[src/rtl/fifo_flops_param.sv]
// Parametrised flop-based synchronous FIFO with occupancy count, programmable
// almost-full/almost-empty thresholds, sticky error flags and FWFT/registered read.
module fifo_flops_param #(
  parameter int unsigned depth  = 16,
  parameter int unsigned bits   = 32,
  parameter int unsigned af_thr = depth - 2,
  parameter int unsigned ae_thr = 2,
  parameter bit          fwft   = 1'b1
) (
  input  logic                         clk,
  input  logic                         rst,
  input  logic [bits-1:0]              Din,
  input  logic                         push,
  input  logic                         pop,
  input  logic                         clr_err,
  output logic [bits-1:0]              Dout,
  output logic                         full,
  output logic                         pndng,
  output logic [$clog2(depth+1)-1:0]   count,
  output logic                         almost_full,
  output logic                         almost_empty,
  output logic                         overflow,
  output logic                         underflow
);

  localparam int unsigned PW = $clog2(depth);
  localparam int unsigned CW = $clog2(depth + 1);

  typedef enum logic [1:0] {
    S_EMPTY  = 2'd0,
    S_ACTIVE = 2'd1,
    S_FULL   = 2'd2
  } state_t;

  state_t            r_state;
  logic [PW-1:0]     r_wr_ptr;
  logic [PW-1:0]     r_rd_ptr;
  logic [CW-1:0]     r_count;
  logic              r_full;
  logic              r_pndng;
  logic              r_almost_full;
  logic              r_almost_empty;
  logic              r_overflow;
  logic              r_underflow;
  logic [bits-1:0]   r_mem [depth];

  logic              w_pop_acc;
  logic              w_push_acc;
  logic              w_push_only;
  logic              w_pop_only;
  logic              w_ovf_set;
  logic              w_unf_set;
  logic [CW-1:0]     w_count_nxt;

  // Pointers wrap by explicit compare so non-power-of-2 depths work
  function automatic logic [PW-1:0] ptr_inc(input logic [PW-1:0] p);
    return (p == PW'(depth - 1)) ? '0 : p + PW'(1);
  endfunction

  // Accept decisions; a pop on a full FIFO frees the slot for a same-cycle push
  always_comb begin
    w_pop_acc   = pop && (r_state != S_EMPTY);
    w_push_acc  = push && ((r_state != S_FULL) || w_pop_acc);
    w_push_only = w_push_acc && !w_pop_acc;
    w_pop_only  = w_pop_acc && !w_push_acc;
    w_ovf_set   = push && !w_push_acc;
    w_unf_set   = pop && !w_pop_acc;
    w_count_nxt = r_count;
    if (w_push_only) begin
      w_count_nxt = r_count + CW'(1);
    end else if (w_pop_only) begin
      w_count_nxt = r_count - CW'(1);
    end
  end

  // Status FSM plus registered occupancy flags, all derived from the next count
  always_ff @(posedge clk or negedge rst) begin
    if (!rst) begin
      r_state        <= S_EMPTY;
      r_count        <= '0;
      r_full         <= 1'b0;
      r_pndng        <= 1'b0;
      r_almost_full  <= 1'b0;
      r_almost_empty <= 1'b1;
    end else begin
      case (r_state)
        S_EMPTY: begin
          if (w_push_only) r_state <= S_ACTIVE;
        end
        S_ACTIVE: begin
          if (w_push_only && (r_count == CW'(depth - 1))) begin
            r_state <= S_FULL;
          end else if (w_pop_only && (r_count == CW'(1))) begin
            r_state <= S_EMPTY;
          end
        end
        S_FULL: begin
          if (w_pop_only) r_state <= S_ACTIVE;
        end
        default: r_state <= S_EMPTY;
      endcase
      r_count        <= w_count_nxt;
      r_full         <= (w_count_nxt == CW'(depth));
      r_pndng        <= (w_count_nxt != '0);
      r_almost_full  <= (w_count_nxt >= CW'(af_thr));
      r_almost_empty <= (w_count_nxt <= CW'(ae_thr));
    end
  end

  always_ff @(posedge clk or negedge rst) begin
    if (!rst) begin
      r_wr_ptr <= '0;
      r_rd_ptr <= '0;
    end else begin
      if (w_push_acc) r_wr_ptr <= ptr_inc(r_wr_ptr);
      if (w_pop_acc)  r_rd_ptr <= ptr_inc(r_rd_ptr);
    end
  end

  always_ff @(posedge clk or negedge rst) begin
    if (!rst) begin
      r_mem <= '{default: '0};
    end else if (w_push_acc) begin
      r_mem[r_wr_ptr] <= Din;
    end
  end

  // Sticky errors: a new error in the clearing cycle wins
  always_ff @(posedge clk or negedge rst) begin
    if (!rst) begin
      r_overflow  <= 1'b0;
      r_underflow <= 1'b0;
    end else begin
      r_overflow  <= w_ovf_set || (r_overflow && !clr_err);
      r_underflow <= w_unf_set || (r_underflow && !clr_err);
    end
  end

  generate
    if (fwft) begin : g_fwft
      assign Dout = r_mem[r_rd_ptr];
    end else begin : g_reg
      logic [bits-1:0] r_dout;
      always_ff @(posedge clk or negedge rst) begin
        if (!rst) begin
          r_dout <= '0;
        end else if (w_pop_acc) begin
          r_dout <= r_mem[r_rd_ptr];
        end
      end
      assign Dout = r_dout;
    end
  endgenerate

  assign full         = r_full;
  assign pndng        = r_pndng;
  assign count        = r_count;
  assign almost_full  = r_almost_full;
  assign almost_empty = r_almost_empty;
  assign overflow     = r_overflow;
  assign underflow    = r_underflow;

endmodule

[config.mk]
export PLATFORM = ihp-sg13g2
export DESIGN_NAME = fifo_flops_param
export DESIGN_NICKNAME = d
export VERILOG_FILES = /design/src/rtl/fifo_flops_param.sv
export SDC_FILE = /design/constraint.sdc
export NUM_CORES = 1
export LEC_CHECK = 0
export BUFFER_PORTS_ARGS = -buffer_cell sg13g2_buf_2
export CAP_MARGIN = 20
export CORE_MARGIN = 22
export CORE_UTILIZATION = 30
export CTS_CLUSTER_DIAMETER = 120
export DETAILED_ROUTE_END_ITERATION = 12
export GPL_TIMING_DRIVEN = 0
export PLACE_DENSITY_LB_ADDON = 0.12
export SLEW_MARGIN = 20
export SYNTH_ARGS = -nofsm -noshare
export SYNTH_HDL_FRONTEND = slang
export SYNTH_SLANG_ARGS = --single-unit
[constraint.sdc]
create_clock -name clk -period 1.9 [get_ports clk]
set_clock_uncertainty 0.1 [all_clocks]
set_input_delay 0.095 -clock clk [delete_from_list [all_inputs] [get_ports clk]]
set_output_delay 0.095 -clock clk [all_outputs]
set_load 0.03 [all_outputs]
Word-level counts from Yosys, hierarchy flattened
Cells that the tools add are included.
{"block": "word_totals", "ff_bits": 533, "latch_bits": 0, "ram_bits": 0, "rom_bits": 0, "input_bits": 37, "output_inout_bits": 43, "word_cells": 84, "mem_count": 0}
{"block": "classes", "n_addsub": 4, "multipliers": 0, "n_div": 0, "order_cmp": 5, "n_eq_ne": 11, "shift": 0, "muxes": 15, "n_bitwise": 2, "n_reduce_logical": 21}
{"cell": "$bwmux 512", "n": 1}
{"cell": "$bmux 32 s4", "n": 1}
{"cell": "$demux 32 s4", "n": 1}
{"cell": "$mux 32", "n": 3}
{"cell": "$logic_and 1x1->1", "n": 11}
{"cell": "$ge 5x5->1 const B", "n": 2}
{"cell": "$mux 5", "n": 2}
{"cell": "$not 4->5", "n": 2}
{"cell": "$add 4x1->4 const B", "n": 2}
{"cell": "$eq 4x4->1 const B", "n": 2}
{"cell": "$mux 2", "n": 4}
{"cell": "$mux 4", "n": 2}
{"cell": "$ne 2x2->1 const B", "n": 3}
{"cell": "$pmux 2 s3", "n": 1}
{"cell": "$add 5x1->5 const B", "n": 1}
{"cell": "$eq 5x1->1 const B", "n": 1}
{"cell": "$eq 5x4->1 const B", "n": 1}
{"cell": "$eq 5x5->1 const B", "n": 1}
{"cell": "$ge 5x4->1 const B", "n": 1}
{"cell": "$le 5x2->1 const B", "n": 1}
{"cell": "$lt 5x1->1 const B", "n": 1}
{"cell": "$reduce_bool 5->1", "n": 1}
{"cell": "$sub 5x1->5 const B", "n": 1}
{"cell": "$logic_not 1->1", "n": 3}
{"cell": "other kinds (7)", "n": 9}

Longest topological paths before layout
Gate-level depths: netlist (run 1).
{"block": "logic_depth", "ltp_word": 10, "ltp_mapped": 9, "ltp_nobuf": 6}

Worst setup path before layout (run 1)
OpenSTA, ideal clock, no wires.
{"block": "synth_timing", "path_type": "register to output", "start": "register r_rd_ptr[0]", "end": "output port Dout[11]", "arrival_time_ps": 1225, "required_time_ps": 1705, "slack_ps": 480, "stages_incl_launch_ff": 7, "n_path_buf": 4, "path_cell_list": "dfrbpq_1 -> buf_2 -> buf_4 -> buf_8 -> buf_2 -> mux4_1 -> mux4_1"}
{"block": "synth_between", "elab_chain_cells": 4}
{"item": "start, declared", "line_no": "37", "source": "logic [PW-1:0] r_rd_ptr;"}
{"item": "start signal, assigned", "line_no": "116", "source": "if (w_pop_acc) r_rd_ptr <= ptr_inc(r_rd_ptr);"}
{"item": "$not 4->5 (not written as such)", "line_no": "141", "source": "assign Dout = r_mem[r_rd_ptr];"}
{"item": "$bmux 32 s4", "line_no": "141"}
{"item": "$mux 32 (not written as such) (2 in a row)", "line_no": "141"}
{"item": "end, declared", "line_no": "16", "source": "output logic [bits-1:0] Dout,"}
Every way passes these cells. The select of a mux whose other input is x is not followed.

Worst setup path after layout (run 1)
{"block": "layout_timing", "start": "register r_rd_ptr[0]", "end": "output port Dout[14]"}
Same word-level chain as after synthesis.

==> metrics.txt, run 1 <==
Reg clk slew, reported paths=20 ps; WL/cell=60.5 um; CTS Buf Count=84; Initial Util=0.303; vias in the first global route=roughly 17000; P_leak=about 6.6 uW; Residual DRC=0; critical path class=reg -> out; Pwr Total=55000 uW; GP Congestion=0.470; Post-Synthesis Net Count=around 1600; Int Pwr=41500 uW; Max Buffers Root-to-Sink=3; post-synthesis simple-gate area fraction=0.0215; Synth warnings=1; P_sw=roughly 13000 uW; DRT Pass-1 Iters=4; post-synthesis mux area share=0.326; Main synth FF type=dfrbpq_1; Well Taps=0; fraction of layout cells with a size suffix above 1=0.203; Hold WS=214 ps; die span in x=roughly 440 um; Least-Margin Pin Slew=around 370 ps; clk root buf=buf_16; failing checks=fanout limit; synth top area cells=dfrbpq_1 57%, mux2_1 21%, mux4_1 12%; Antenna Cells=0; final hold viol count=0; P per Cell Area=976 nW/um^2; Detailed Place HPWL=just under 90 mm; H-tree depth=4; fin nets=2066; Inst Count DP=1850; IO Count=80; post-route setup TNS=0 ps; Skew-Pair Late Insertion Delay=340 ps; Post-Place Worst Slack=-1550 ps; Comb pwr share=0.352; largest family of logic cells by synthesized area=multiplexers; Clock power frac=0.203; startpoint class of the critical path=register; Filler cells=8934; Crit path required time=1700 ps; Vias=~15000; grt ovf=0; Register Area=26100 sq um; syn_area_per_cell=between 20 and 30 sq um; critical-path maximum fanout=8; post-synthesis sequential area ratio=0.566; area grow syn2layout=22.1%; Max VDD drop=between 9000 and 10000 uV; max-fanout violation count=1; CTS tree=done; setup violators final=0; share of the synthesized area in the top cell type=0.566; largest net degree at the start of global routing=17; area taken by multi-input logic gates=16800 sq um; GRT Total Usage=0.0841; core footprint=152000 sq um; run status=complete, but fails checks; CP arrival=roughly 1700 ps; Tmin final=about 1900 ps; Port-buffer cells=45; RSZ-0062 raised after global routing=yes; Synth cell types=32; FF+latch count, synth=533; Synth area leader=dfrbpq_1; Post-synth top cells=533 x dfrbpq_1, 532 x mux2_1, 142 x mux4_1, 86 x buf_1; post-route ant nets=0; die area=190000 sq um; Compound-Gate Fraction of Synth Area=0.0110; most frequent cell after synthesis=dfrbpq_1; max cap viols=0; Die Height=436 um; Net Sw Frac=0.245; fmax=531 MHz; cell count after synthesis=1590; num rows=slightly above 100; Netlist Area Pre-Place=46200 sq um; initial DRC count=762; Clock Sinks=533; sequential power share=0.445; initial antenna violation count=0; Non-Filler Instances=between 2000 and 2500; CP Capture Type=primary output; fin. max-slew vios=0; Slew HR=0.852; Final Cycle Share=0.990; first-pass GRT wire length=~170 mm; Final WS setup=18.4 ps; Hold/Removal Path Class=reg -> reg; vias per inst=7.30; final wirelength=124 mm; xor/xnor cell area share of the yosys netlist=0.00346
-- sequential cells by signal, indices dropped and copies added (netlist names) --
signal / flops
almost_empty: 1
r_rd_ptr: 4
full: 1
pndng: 1
r_state: 2
count: 5
underflow: 1
r_mem: 512
overflow: 1
r_wr_ptr: 4
almost_full: 1
-- cells in the final DEF (no fill, tap or decap) --
master	n
a21o_1	1
a21oi_1	14
a21oi_2	11
a22oi_1	1
and2_1	21
buf_1	219
buf_16	171
buf_2	94
buf_4	39
buf_8	84
dfrbpq_1	531
dfrbpq_2	2
dlygate4sd3_1	36
inv_1	14
inv_2	3
inv_4	1
mux2_1	532
mux4_1	142
nand2_1	24
nand2_2	2
nand2b_1	4
nand3_1	10
nand3b_1	4
nand4_1	2
nor2_1	17
nor2b_1	1
nor2b_2	1
nor3_1	4
nor3_2	7
nor4_1	4
o21ai_1	28
or2_1	4
or3_1	2
or4_1	1
xnor2_1	8
xor2_1	3
-- cell type report --
cell class	count	share of cell area
Clock inverter	2	0.000225
Multi-Input combinational cell	848	0.298
Clock buffer	97	0.0781
Inverter	16	0.00171
Timing Repair Buffer	356	0.0888
Sequential cell	533	0.463
Buffer	190	0.0697
-- worst max-delay path, cell delays in order, from the launching register on --
cell	delay, ps
dfrbpq_2	210
buf_8	90
buf_16	70
buf_16	80
buf_4	150
buf_16	120
mux4_1	240
mux4_1	280
buf_8	120
-- power groups by stage --
stage | Clock [uW] | Sequential [uW] | Combinational [uW]
2_1_floorplan | 0 | 23900 | 11100
3_3_place_gp | 0 | 24800 | 15500
3_5_place_dp | 0 | 24500 | 16300
4_1_cts | 11200 | 24400 | 18800
5_1_grt | 11600 | 24800 | 20600
6_report | 11100 | 24500 | 19400
-- metrics by stage --
| stage | area [sq um] | util |
|---|---|---|
| finish | 56300 | 0.369 |
| global route | 56300 | 0.369 |
| CTS | 55500 | 0.364 |
| detailed placement | 48100 | 0.316 |
| global placement | 46600 | 0.305 |
| floorplan | 46200 | - |
-- repair_timing --
action / 4_1_cts / 5_1_grt
resized for setup: 287 / 67
setup buffers: 34 / 27
cloned: 0 / 0
hold endpoints to repair: 226 / 0
setup endpoints to repair: 300 / 164
pin swaps: 7 / 20
hold buffers: 36 / 0
-- cells by family after synthesis --
| group | after synthesis |
|---|---|
| muxes | 674 |
| DFF | 533 |
| buffers and inverters | 209 |
| and+or+nand+nor | 108 |
| AOI/OAI and AO/OA | 55 |
| xor gates and xnor gates | 11 |
-- layer usage --
metal | part of all wire | global-route usage | up-vias | routed length, um
Metal5 | 0 | 0 | - | 0
Metal4 | 0.011 | 0.00178 | 0 | 1350
Metal3 | 0.48 | 0.147 | 145 | 59800
Metal2 | 0.50 | 0.192 | 7477 | 62400
Metal1 | - | - | 7294 | -
-- worst paths after layout --
kind / start / endpoint / slack (ps) / depth (start not counted)
max: r_rd_ptr[0] / Dout[14] / 20 / 8
min: r_mem[220] / r_mem[220] / 210 / 1
max reg2reg: r_state[1] / r_mem[60] / 120 / 9
min reg2reg: r_mem[220] / r_mem[220] / 210 / 1
max in group asynchronous: rst / r_mem[159] / 410 / 6
min in group asynchronous: rst / r_mem[490] / 410 / 3
No activity file was read; power rests on OpenSTA's default activity.
==> run 2, diff against run 1 <==
==> constraint.sdc (replaced) <==
create_clock -name clk -period 1.8 [get_ports clk]
set_clock_uncertainty 0.1 [all_clocks]
set_input_delay 0.09 -clock clk [delete_from_list [all_inputs] [get_ports clk]]
set_output_delay 0.09 -clock clk [all_outputs]
set_load 0.03 [all_outputs]
==> run 2 against run 1 <==
  * The run ends with fanout limit, setup timing unresolved
  * Flip-flop and latch count unchanged
  * Clock power increased by 6%
  * Power increased by 5.8%
  * Largest cell class unchanged
  * Largest power group unchanged
==> metrics.txt, run 2 (same netlist as run 1, synthesis figures left out) <==
run status=complete, but fails checks (unchanged); failing checks=fanout limit, setup timing (was fanout limit); Largest register FFs=512 (unchanged); CP bufs+invs=7 (was 6); P_sw=14200 uW (was 13500 uW); Vias=14900 (about the same); hold path depth=1 (unchanged); post-route setup TNS=-586 ps (was 0 ps); Clock Sinks=533 (unchanged); Final WS setup=-101 ps (was 18.4 ps); die area=190000 sq um (unchanged); GP Congestion=0.470 (unchanged); final hold viol count=0 (unchanged); CTS tree=done (unchanged); Crit. Startpoint=r_rd_ptr[0] (unchanged); Int Pwr=43900 uW (was 41500 uW); Port-buffer cells=45 (unchanged); Well Taps=0 (unchanged); fin area=56600 sq um (was 56300 sq um); post-route ant nets=0 (unchanged); startpoint class of the critical path=register (unchanged); IO Count=80 (unchanged); CP arrival=1710 ps (was 1690 ps); reg2reg end=r_mem[58] (was r_mem[60]); CTS Buf Count=84 (unchanged); die span in x=436 um (unchanged); critical-path maximum fanout=5 (was 8); area post-placement=48100 sq um (unchanged); Hold/Removal Path Class=reg -> reg (unchanged); setup violators final=18 (was 0); commonest non-fill, non-tap cell in the layout=mux2_1 (unchanged); Detailed Place HPWL=89.1 mm (unchanged); H-tree depth=4 (unchanged); DRT Pass-1 Iters=6 (was 4); critical path class=reg -> out (unchanged); Reg2Reg Setup Slack=100 ps (was 120 ps); Max stage delay cell, worst path=dfrbpq_2 (was mux4_1); Residual DRC=0 (unchanged); P_leak=6.56 uW (was 6.57 uW); Die Height=436 um (unchanged); Crit path required time=1610 ps (was 1700 ps); fin nets=2079 (was 2066); Top delay family on crit path=buffers and inverters (unchanged); WL/cell=60.2 um (was 60.5 um); most frequent CP cell=buf_16 (unchanged); Register Area=26100 sq um (unchanged); Slew HR=0.852 (about the same); Top reg by flops=r_mem (unchanged); vias in the first global route=16800 (was 16700); grt ovf=0 (unchanged); Initial Util=0.303 (unchanged); vias per inst=7.27 (was 7.30); Critical Path Stages=11 (was 8); first-pass GRT wire length=168 mm (was 167 mm); fmax=526 MHz; sequential power share=0.444 (was 0.445); CP Capture Type=primary output (unchanged); Clock power frac=0.202 (was 0.203); max-fanout violation count=1 (unchanged); area grow syn2layout=22.7% (was 22.1%); fin. max-slew vios=0 (unchanged); clk root buf=buf_16 (unchanged); Filler cells=8907 (was 8934); P per Cell Area=1030 nW/um^2 (was 976 nW/um^2); worst path cell trace=buf_8, buf_16, buf_16, buf_16, buf_1, buf_8, mux4_1, mux2_1, nand2_2, o21ai_1, buf_2 (was buf_8, buf_16, buf_16, buf_4, buf_16, mux4_1, mux4_1, buf_8); Reg clk slew, reported paths=30 ps (was 20 ps); most frequent cells in the layout=532 x mux2_1, 531 x dfrbpq_1, 228 x buf_1, 169 x buf_16, 142 x mux4_1 (was 532 x mux2_1, 531 x dfrbpq_1, 219 x buf_1, 171 x buf_16, 142 x mux4_1); Setup crit end=Dout[10] (was Dout[14]); num rows=103 (unchanged); core footprint=152000 sq um (unchanged); Antenna Cells=0 (unchanged); Net Sw Frac=0.244 (was 0.245); RSZ-0062 raised after global routing=yes (unchanged); Max VDD drop=10900 uV (was 9200 uV); Max Buffers Root-to-Sink=3 (unchanged); final wirelength=124 mm (about the same); initial DRC count=723 (was 762); area taken by multi-input logic gates=16800 sq um (about the same); Worst R2R Path Depth=10 (was 9); Comb pwr share=0.354 (was 0.352); GRT Total Usage=0.0843 (was 0.0841); fraction of layout cells with a size suffix above 1=0.206 (was 0.203); CP max stage delay=220 ps (was 280 ps); max cap viols=0 (unchanged); Worst R2R Start=r_state[1] (unchanged); initial antenna violation count=0 (unchanged); Least-Margin Pin Slew=370 ps (was 372 ps); Tmin final=between 1500 and 2000 ps; Skew-Pair Late Insertion Delay=340 ps (about the same); Final Cycle Share=1.06; largest net degree at the start of global routing=17 (unchanged)
run 2: cell types whose count changed in the layout (fill, tap and decap cells not counted), moves of 3 or more:
cell and delta:
buf_2 -24, buf_4 +21, buf_1 +9, buf_8 +9
a21oi_1 -3, a21oi_2 +3
run 2: stage by stage:
stage	utilization	total power, uW	setup slack [ps]	hold WS (ps)	std cells
floorplan	-	36900	385	71.4	1590
global placement	0.305	42600	-5370	146	1635
detailed placement	0.316	43100	-1640	145	1850
CTS	0.368	58200	-169	192	2034
global route	0.371	60400	-224	219	2055
finish	0.371	58200	-101	213	2055
run 2: metal layers:
metal / track usage / part of all wire / vias to the layer above / wire [um]
Metal3: 0.147 / 0.48 / 126 / 59800
Metal2: 0.193 / 0.50 / 7494 / 62000
Metal1: - / - / 7313 / -
Metal5: 0 / 0.00014 / - / 17
Metal4: 0.00211 / 0.015 / 2 / 1910
run 2: what timing repair did:
item / in CTS / in global routing
hold endpoints to repair: 229 / 0
pin swaps: 21 / 21
setup endpoints to repair: 420 / 292
hold buffers: 36 / 0
setup buffers: 52 / 25
gates resized for setup: 346 / 44
run 2: worst min-delay path by stage:
| stage | startpoint | end | slack [ps] |
|---|---|---|---|
| floorplan | clr_err | overflow | 70 |
| global placement | clr_err | overflow | 150 |
| detailed placement | clr_err | overflow | 150 |
| CTS | clr_err | underflow | 190 |
| global route | pop | underflow | 220 |
| finish | r_mem[389] | r_mem[389] | 210 |
run 2: power by group through the flow:
| stage | Combinational (uW) | Sequential [uW] | Clock, uW |
|---|---|---|---|
| after CTS | 20600 | 25800 | 11800 |
| after global placement | 16400 | 26200 | 0 |
| after floorplan | 11700 | 25300 | 0 |
| after detailed placement | 17300 | 25900 | 0 |
| after global routing | 21900 | 26200 | 12200 |
| final | 20600 | 25800 | 11800 |
run 2: area by class of cell:
| type | count | share of cell area |
|---|---|---|
| Buffer | 190 | 0.0698 |
| Inverter | 16 | 0.00170 |
| Sequential cell | 533 | 0.461 |
| Multi-Input combinational cell | 848 | 0.297 |
| Clock buffer | 97 | 0.0777 |
| Clock inverter | 2 | 0.000224 |
| Timing Repair Buffer | 369 | 0.0927 |
run 2: worst register-to-register path, stage by stage, from the launching register on:
cell and delay [ps]:
dfrbpq_1 180, buf_8 80, nor2b_2 100, a21oi_2 130
nand3_1 120, buf_4 110, nor2_1 100, buf_8 140
buf_16 90, buf_2 210, mux2_1 230
==> run 3, diff against run 2 <==
--- a/config.mk
+++ b/config.mk
@@ -8,11 +8,12 @@
 export BUFFER_PORTS_ARGS = -buffer_cell sg13g2_buf_2
 export CAP_MARGIN = 20
 export CORE_MARGIN = 22
-export CORE_UTILIZATION = 30
+export CORE_UTILIZATION = 40
 export CTS_CLUSTER_DIAMETER = 120
 export DETAILED_ROUTE_END_ITERATION = 12
 export GPL_TIMING_DRIVEN = 0
 export PLACE_DENSITY_LB_ADDON = 0.12
+export SKIP_LAST_GASP = 1
 export SLEW_MARGIN = 20
 export SYNTH_ARGS = -nofsm -noshare
 export SYNTH_HDL_FRONTEND = slang
==> run 3 against run 2 <==
  * The flow still finishes with violations (fanout limit, setup timing)
  * Power fell by 1.2%
  * Critical endpoint is now Dout[18]
  * Flip-flop and latch count stayed put
  * Combinational power fell by 3%
  * Core utilization increased by 12 points
  * Wire length decreased by 8.7%
  * Design area down 0.70%
  * Sequential share of layout area rose by 0.32 points
  * Largest cell class unchanged
==> metrics.txt, run 3 (same netlist as run 1, synthesis figures left out) <==
run status=complete, but fails checks (unchanged); failing checks=fanout limit, setup timing (unchanged); GRT Total Usage=0.0993 (was 0.0843); first-pass GRT wire length=156 mm (was 168 mm); Top delay family on crit path=buffers and inverters (unchanged); Vias=15000 (was 14900); Initial Util=0.404 (was 0.303); Antenna Cells=0 (unchanged); most frequent cells in the layout=532 x mux2_1, 531 x dfrbpq_1, 219 x buf_1, 168 x buf_16, 142 x mux4_1 (was 532 x mux2_1, 531 x dfrbpq_1, 228 x buf_1, 169 x buf_16, 142 x mux4_1); Reg clk slew, reported paths=30 ps (about the same); wl on Metal2=58.6 mm (was 62.0 mm); Largest register FFs=512 (unchanged); RSZ-0062 raised after global routing=yes (unchanged); Clock Sinks=533 (unchanged); Max Buffers Root-to-Sink=3 (unchanged); Final Cycle Share=1.02 (was 1.06); initial antenna violation count=0 (unchanged); P_leak=4.21 uW (was 6.56 uW); post-route ant nets=0 (unchanged); Skew-Pair Late Insertion Delay=340 ps (about the same); Well Taps=0 (unchanged); startpoint class of the critical path=register (unchanged); Reg2Reg Setup Slack=90 ps (was 100 ps); Max stage delay cell, worst path=mux4_1 (was dfrbpq_2); critical path class=reg -> out (unchanged); Crit path required time=1610 ps (about the same); Metal3 WL=52.8 mm (was 59.8 mm); H-tree depth=4 (unchanged); fraction of layout cells with a size suffix above 1=0.203 (was 0.206); end-of-flow core utilization=0.493 (was 0.371); max-fanout violation count=1 (unchanged); commonest non-fill, non-tap cell in the layout=mux2_1 (unchanged); Residual DRC=0 (unchanged); Top reg by flops=r_mem (unchanged); Max VDD drop=10400 uV (was 10900 uV); CP bufs+invs=6 (was 7); DRT Pass-1 Iters=5 (was 6); critical-path maximum fanout=8 (was 5); die span in x=384 um (was 436 um); CTS Buf Count=84 (unchanged); fin. max-slew vios=0 (unchanged); Slew HR=0.894 (was 0.852); num rows=89 (was 103); CP max stage delay=240 ps (was 220 ps); P per Cell Area=1020 nW/um^2 (was 1030 nW/um^2); worst path cell trace=buf_2, buf_8, buf_8, buf_8, buf_16, mux4_1, mux2_1, nand2_2, o21ai_1, buf_2 (was buf_8, buf_16, buf_16, buf_16, buf_1, buf_8, mux4_1, mux2_1, nand2_2, o21ai_1, buf_2); Net Sw Frac=0.240 (was 0.244); most frequent CP cell=buf_8 (was buf_16); grt ovf=0 (unchanged); Hold/Removal Path Class=reg -> reg (unchanged); Int Pwr=43700 uW (was 43900 uW); CP Capture Type=primary output (unchanged); vias in the first global route=16500 (was 16800); Pwr Total=57400 uW (was 58200 uW); die area=147000 sq um (was 190000 sq um); CTS tree=done (unchanged); vias per inst=7.37 (was 7.27); CP arrival=1650 ps (was 1710 ps); clk root buf=buf_16 (unchanged); Least-Margin Pin Slew=266 ps (was 370 ps); P_sw=13800 uW (was 14200 uW); max cap viols=0 (unchanged); GP Congestion=0.481 (was 0.470); Die Height=384 um (was 436 um); Metal4 wire length=1.48 mm (was 1.91 mm); area grow syn2layout=21.9% (was 22.7%); Clock power frac=0.204 (was 0.202); WL/cell=55.5 um (was 60.2 um); IO Count=80 (unchanged); Comb pwr share=0.346 (was 0.354); Final WS setup=-41.7 ps (was -101 ps); final hold viol count=0 (unchanged); largest net degree at the start of global routing=17 (unchanged); fmax=543 MHz (was 526 MHz); core footprint=114000 sq um (was 152000 sq um); fin nets=2060 (was 2079); Port-buffer cells=45 (unchanged); final wirelength=113 mm (was 124 mm); Tmin final=1840 ps (was 1900 ps); Detailed Place HPWL=82.0 mm (was 89.1 mm); setup violators final=8 (was 18); sequential power share=0.450 (was 0.444); initial DRC count=789 (was 723)
==> run 3: changes by cell type in the layout (fill, tap and decap cells not counted), sizes merged <==
cell  previous run  this run
buf            620       602
inv             18        16
==> run 3: routing by layer <==
metal   up-vias  share of wire  GRT usage
Metal5        -              0          0
Metal1     7298              -          -
Metal4        0          0.013    0.00222
Metal3      179           0.47      0.167
Metal2     7531           0.52      0.234
==> run 3: final cells by class <==
| type | count | area, sq um |
|---|---|---|
| buffer | 189 | 3900 |
| multi-input combinational | 848 | 16800 |
| clock buffer | 98 | 4420 |
| timing repair buffer | 351 | 4910 |
| inverter | 16 | 96.2 |
| sequential | 533 | 26100 |
| fill | 5838 | 57900 |
==> run 3: repair_timing <==
item / in CTS / in global routing
resized for setup: 325 / 54
setup buffers: 31 / 23
hold endpoints to repair: 225 / 0
pin swaps: 15 / 18
endpoints found under the setup margin: 420 / 207
hold buffers: 36 / 0
==> run 3: worst register-to-register path, stage by stage, from the launching register on <==
cell and delay, ps:
dfrbpq_1 180, buf_8 80, nor2b_2 100, a21oi_2 160, nand3_1 120, buf_2 120
nor2_1 100, buf_8 130, buf_16 80, buf_2 220, mux2_1 230
==> run 3: worst paths after layout <==
check / startpoint / to / cells past startpoint
setup / recovery: r_rd_ptr[0] / Dout[18] / 10
hold / removal: r_mem[242] / r_mem[242] / 1
setup reg to reg: r_state[1] / r_mem[250] / 10
hold reg to reg: r_mem[242] / r_mem[242] / 1
max in group asynchronous: rst / r_mem[37] / 6
min in group asynchronous: rst / r_mem[438] / 3
==> run 3: power groups by stage <==
stage	Combinational [uW]	Clock [uW]	Sequential (uW)
floorplan	11700	0	25300
global placement	15900	0	26200
detailed placement	16700	0	25800
CTS	19600	11700	25800
global route	21100	12100	26200
finish	19900	11700	25800
==> run 3: metrics by stage <==
stage	hold slack [ps]	instances	setup slack, ps	instance area (sq um)	setup TNS [ps]
final	214	2035	-41.7	56200	-199
after global placement	166	1635	-5260	46600	-2668040
after CTS	196	2015	-161	55700	-2510
after floorplan	71.4	1590	385	46200	0
after global routing	206	2035	-193	56200	-4160
after detailed placement	168	1852	-1490	48100	-68130
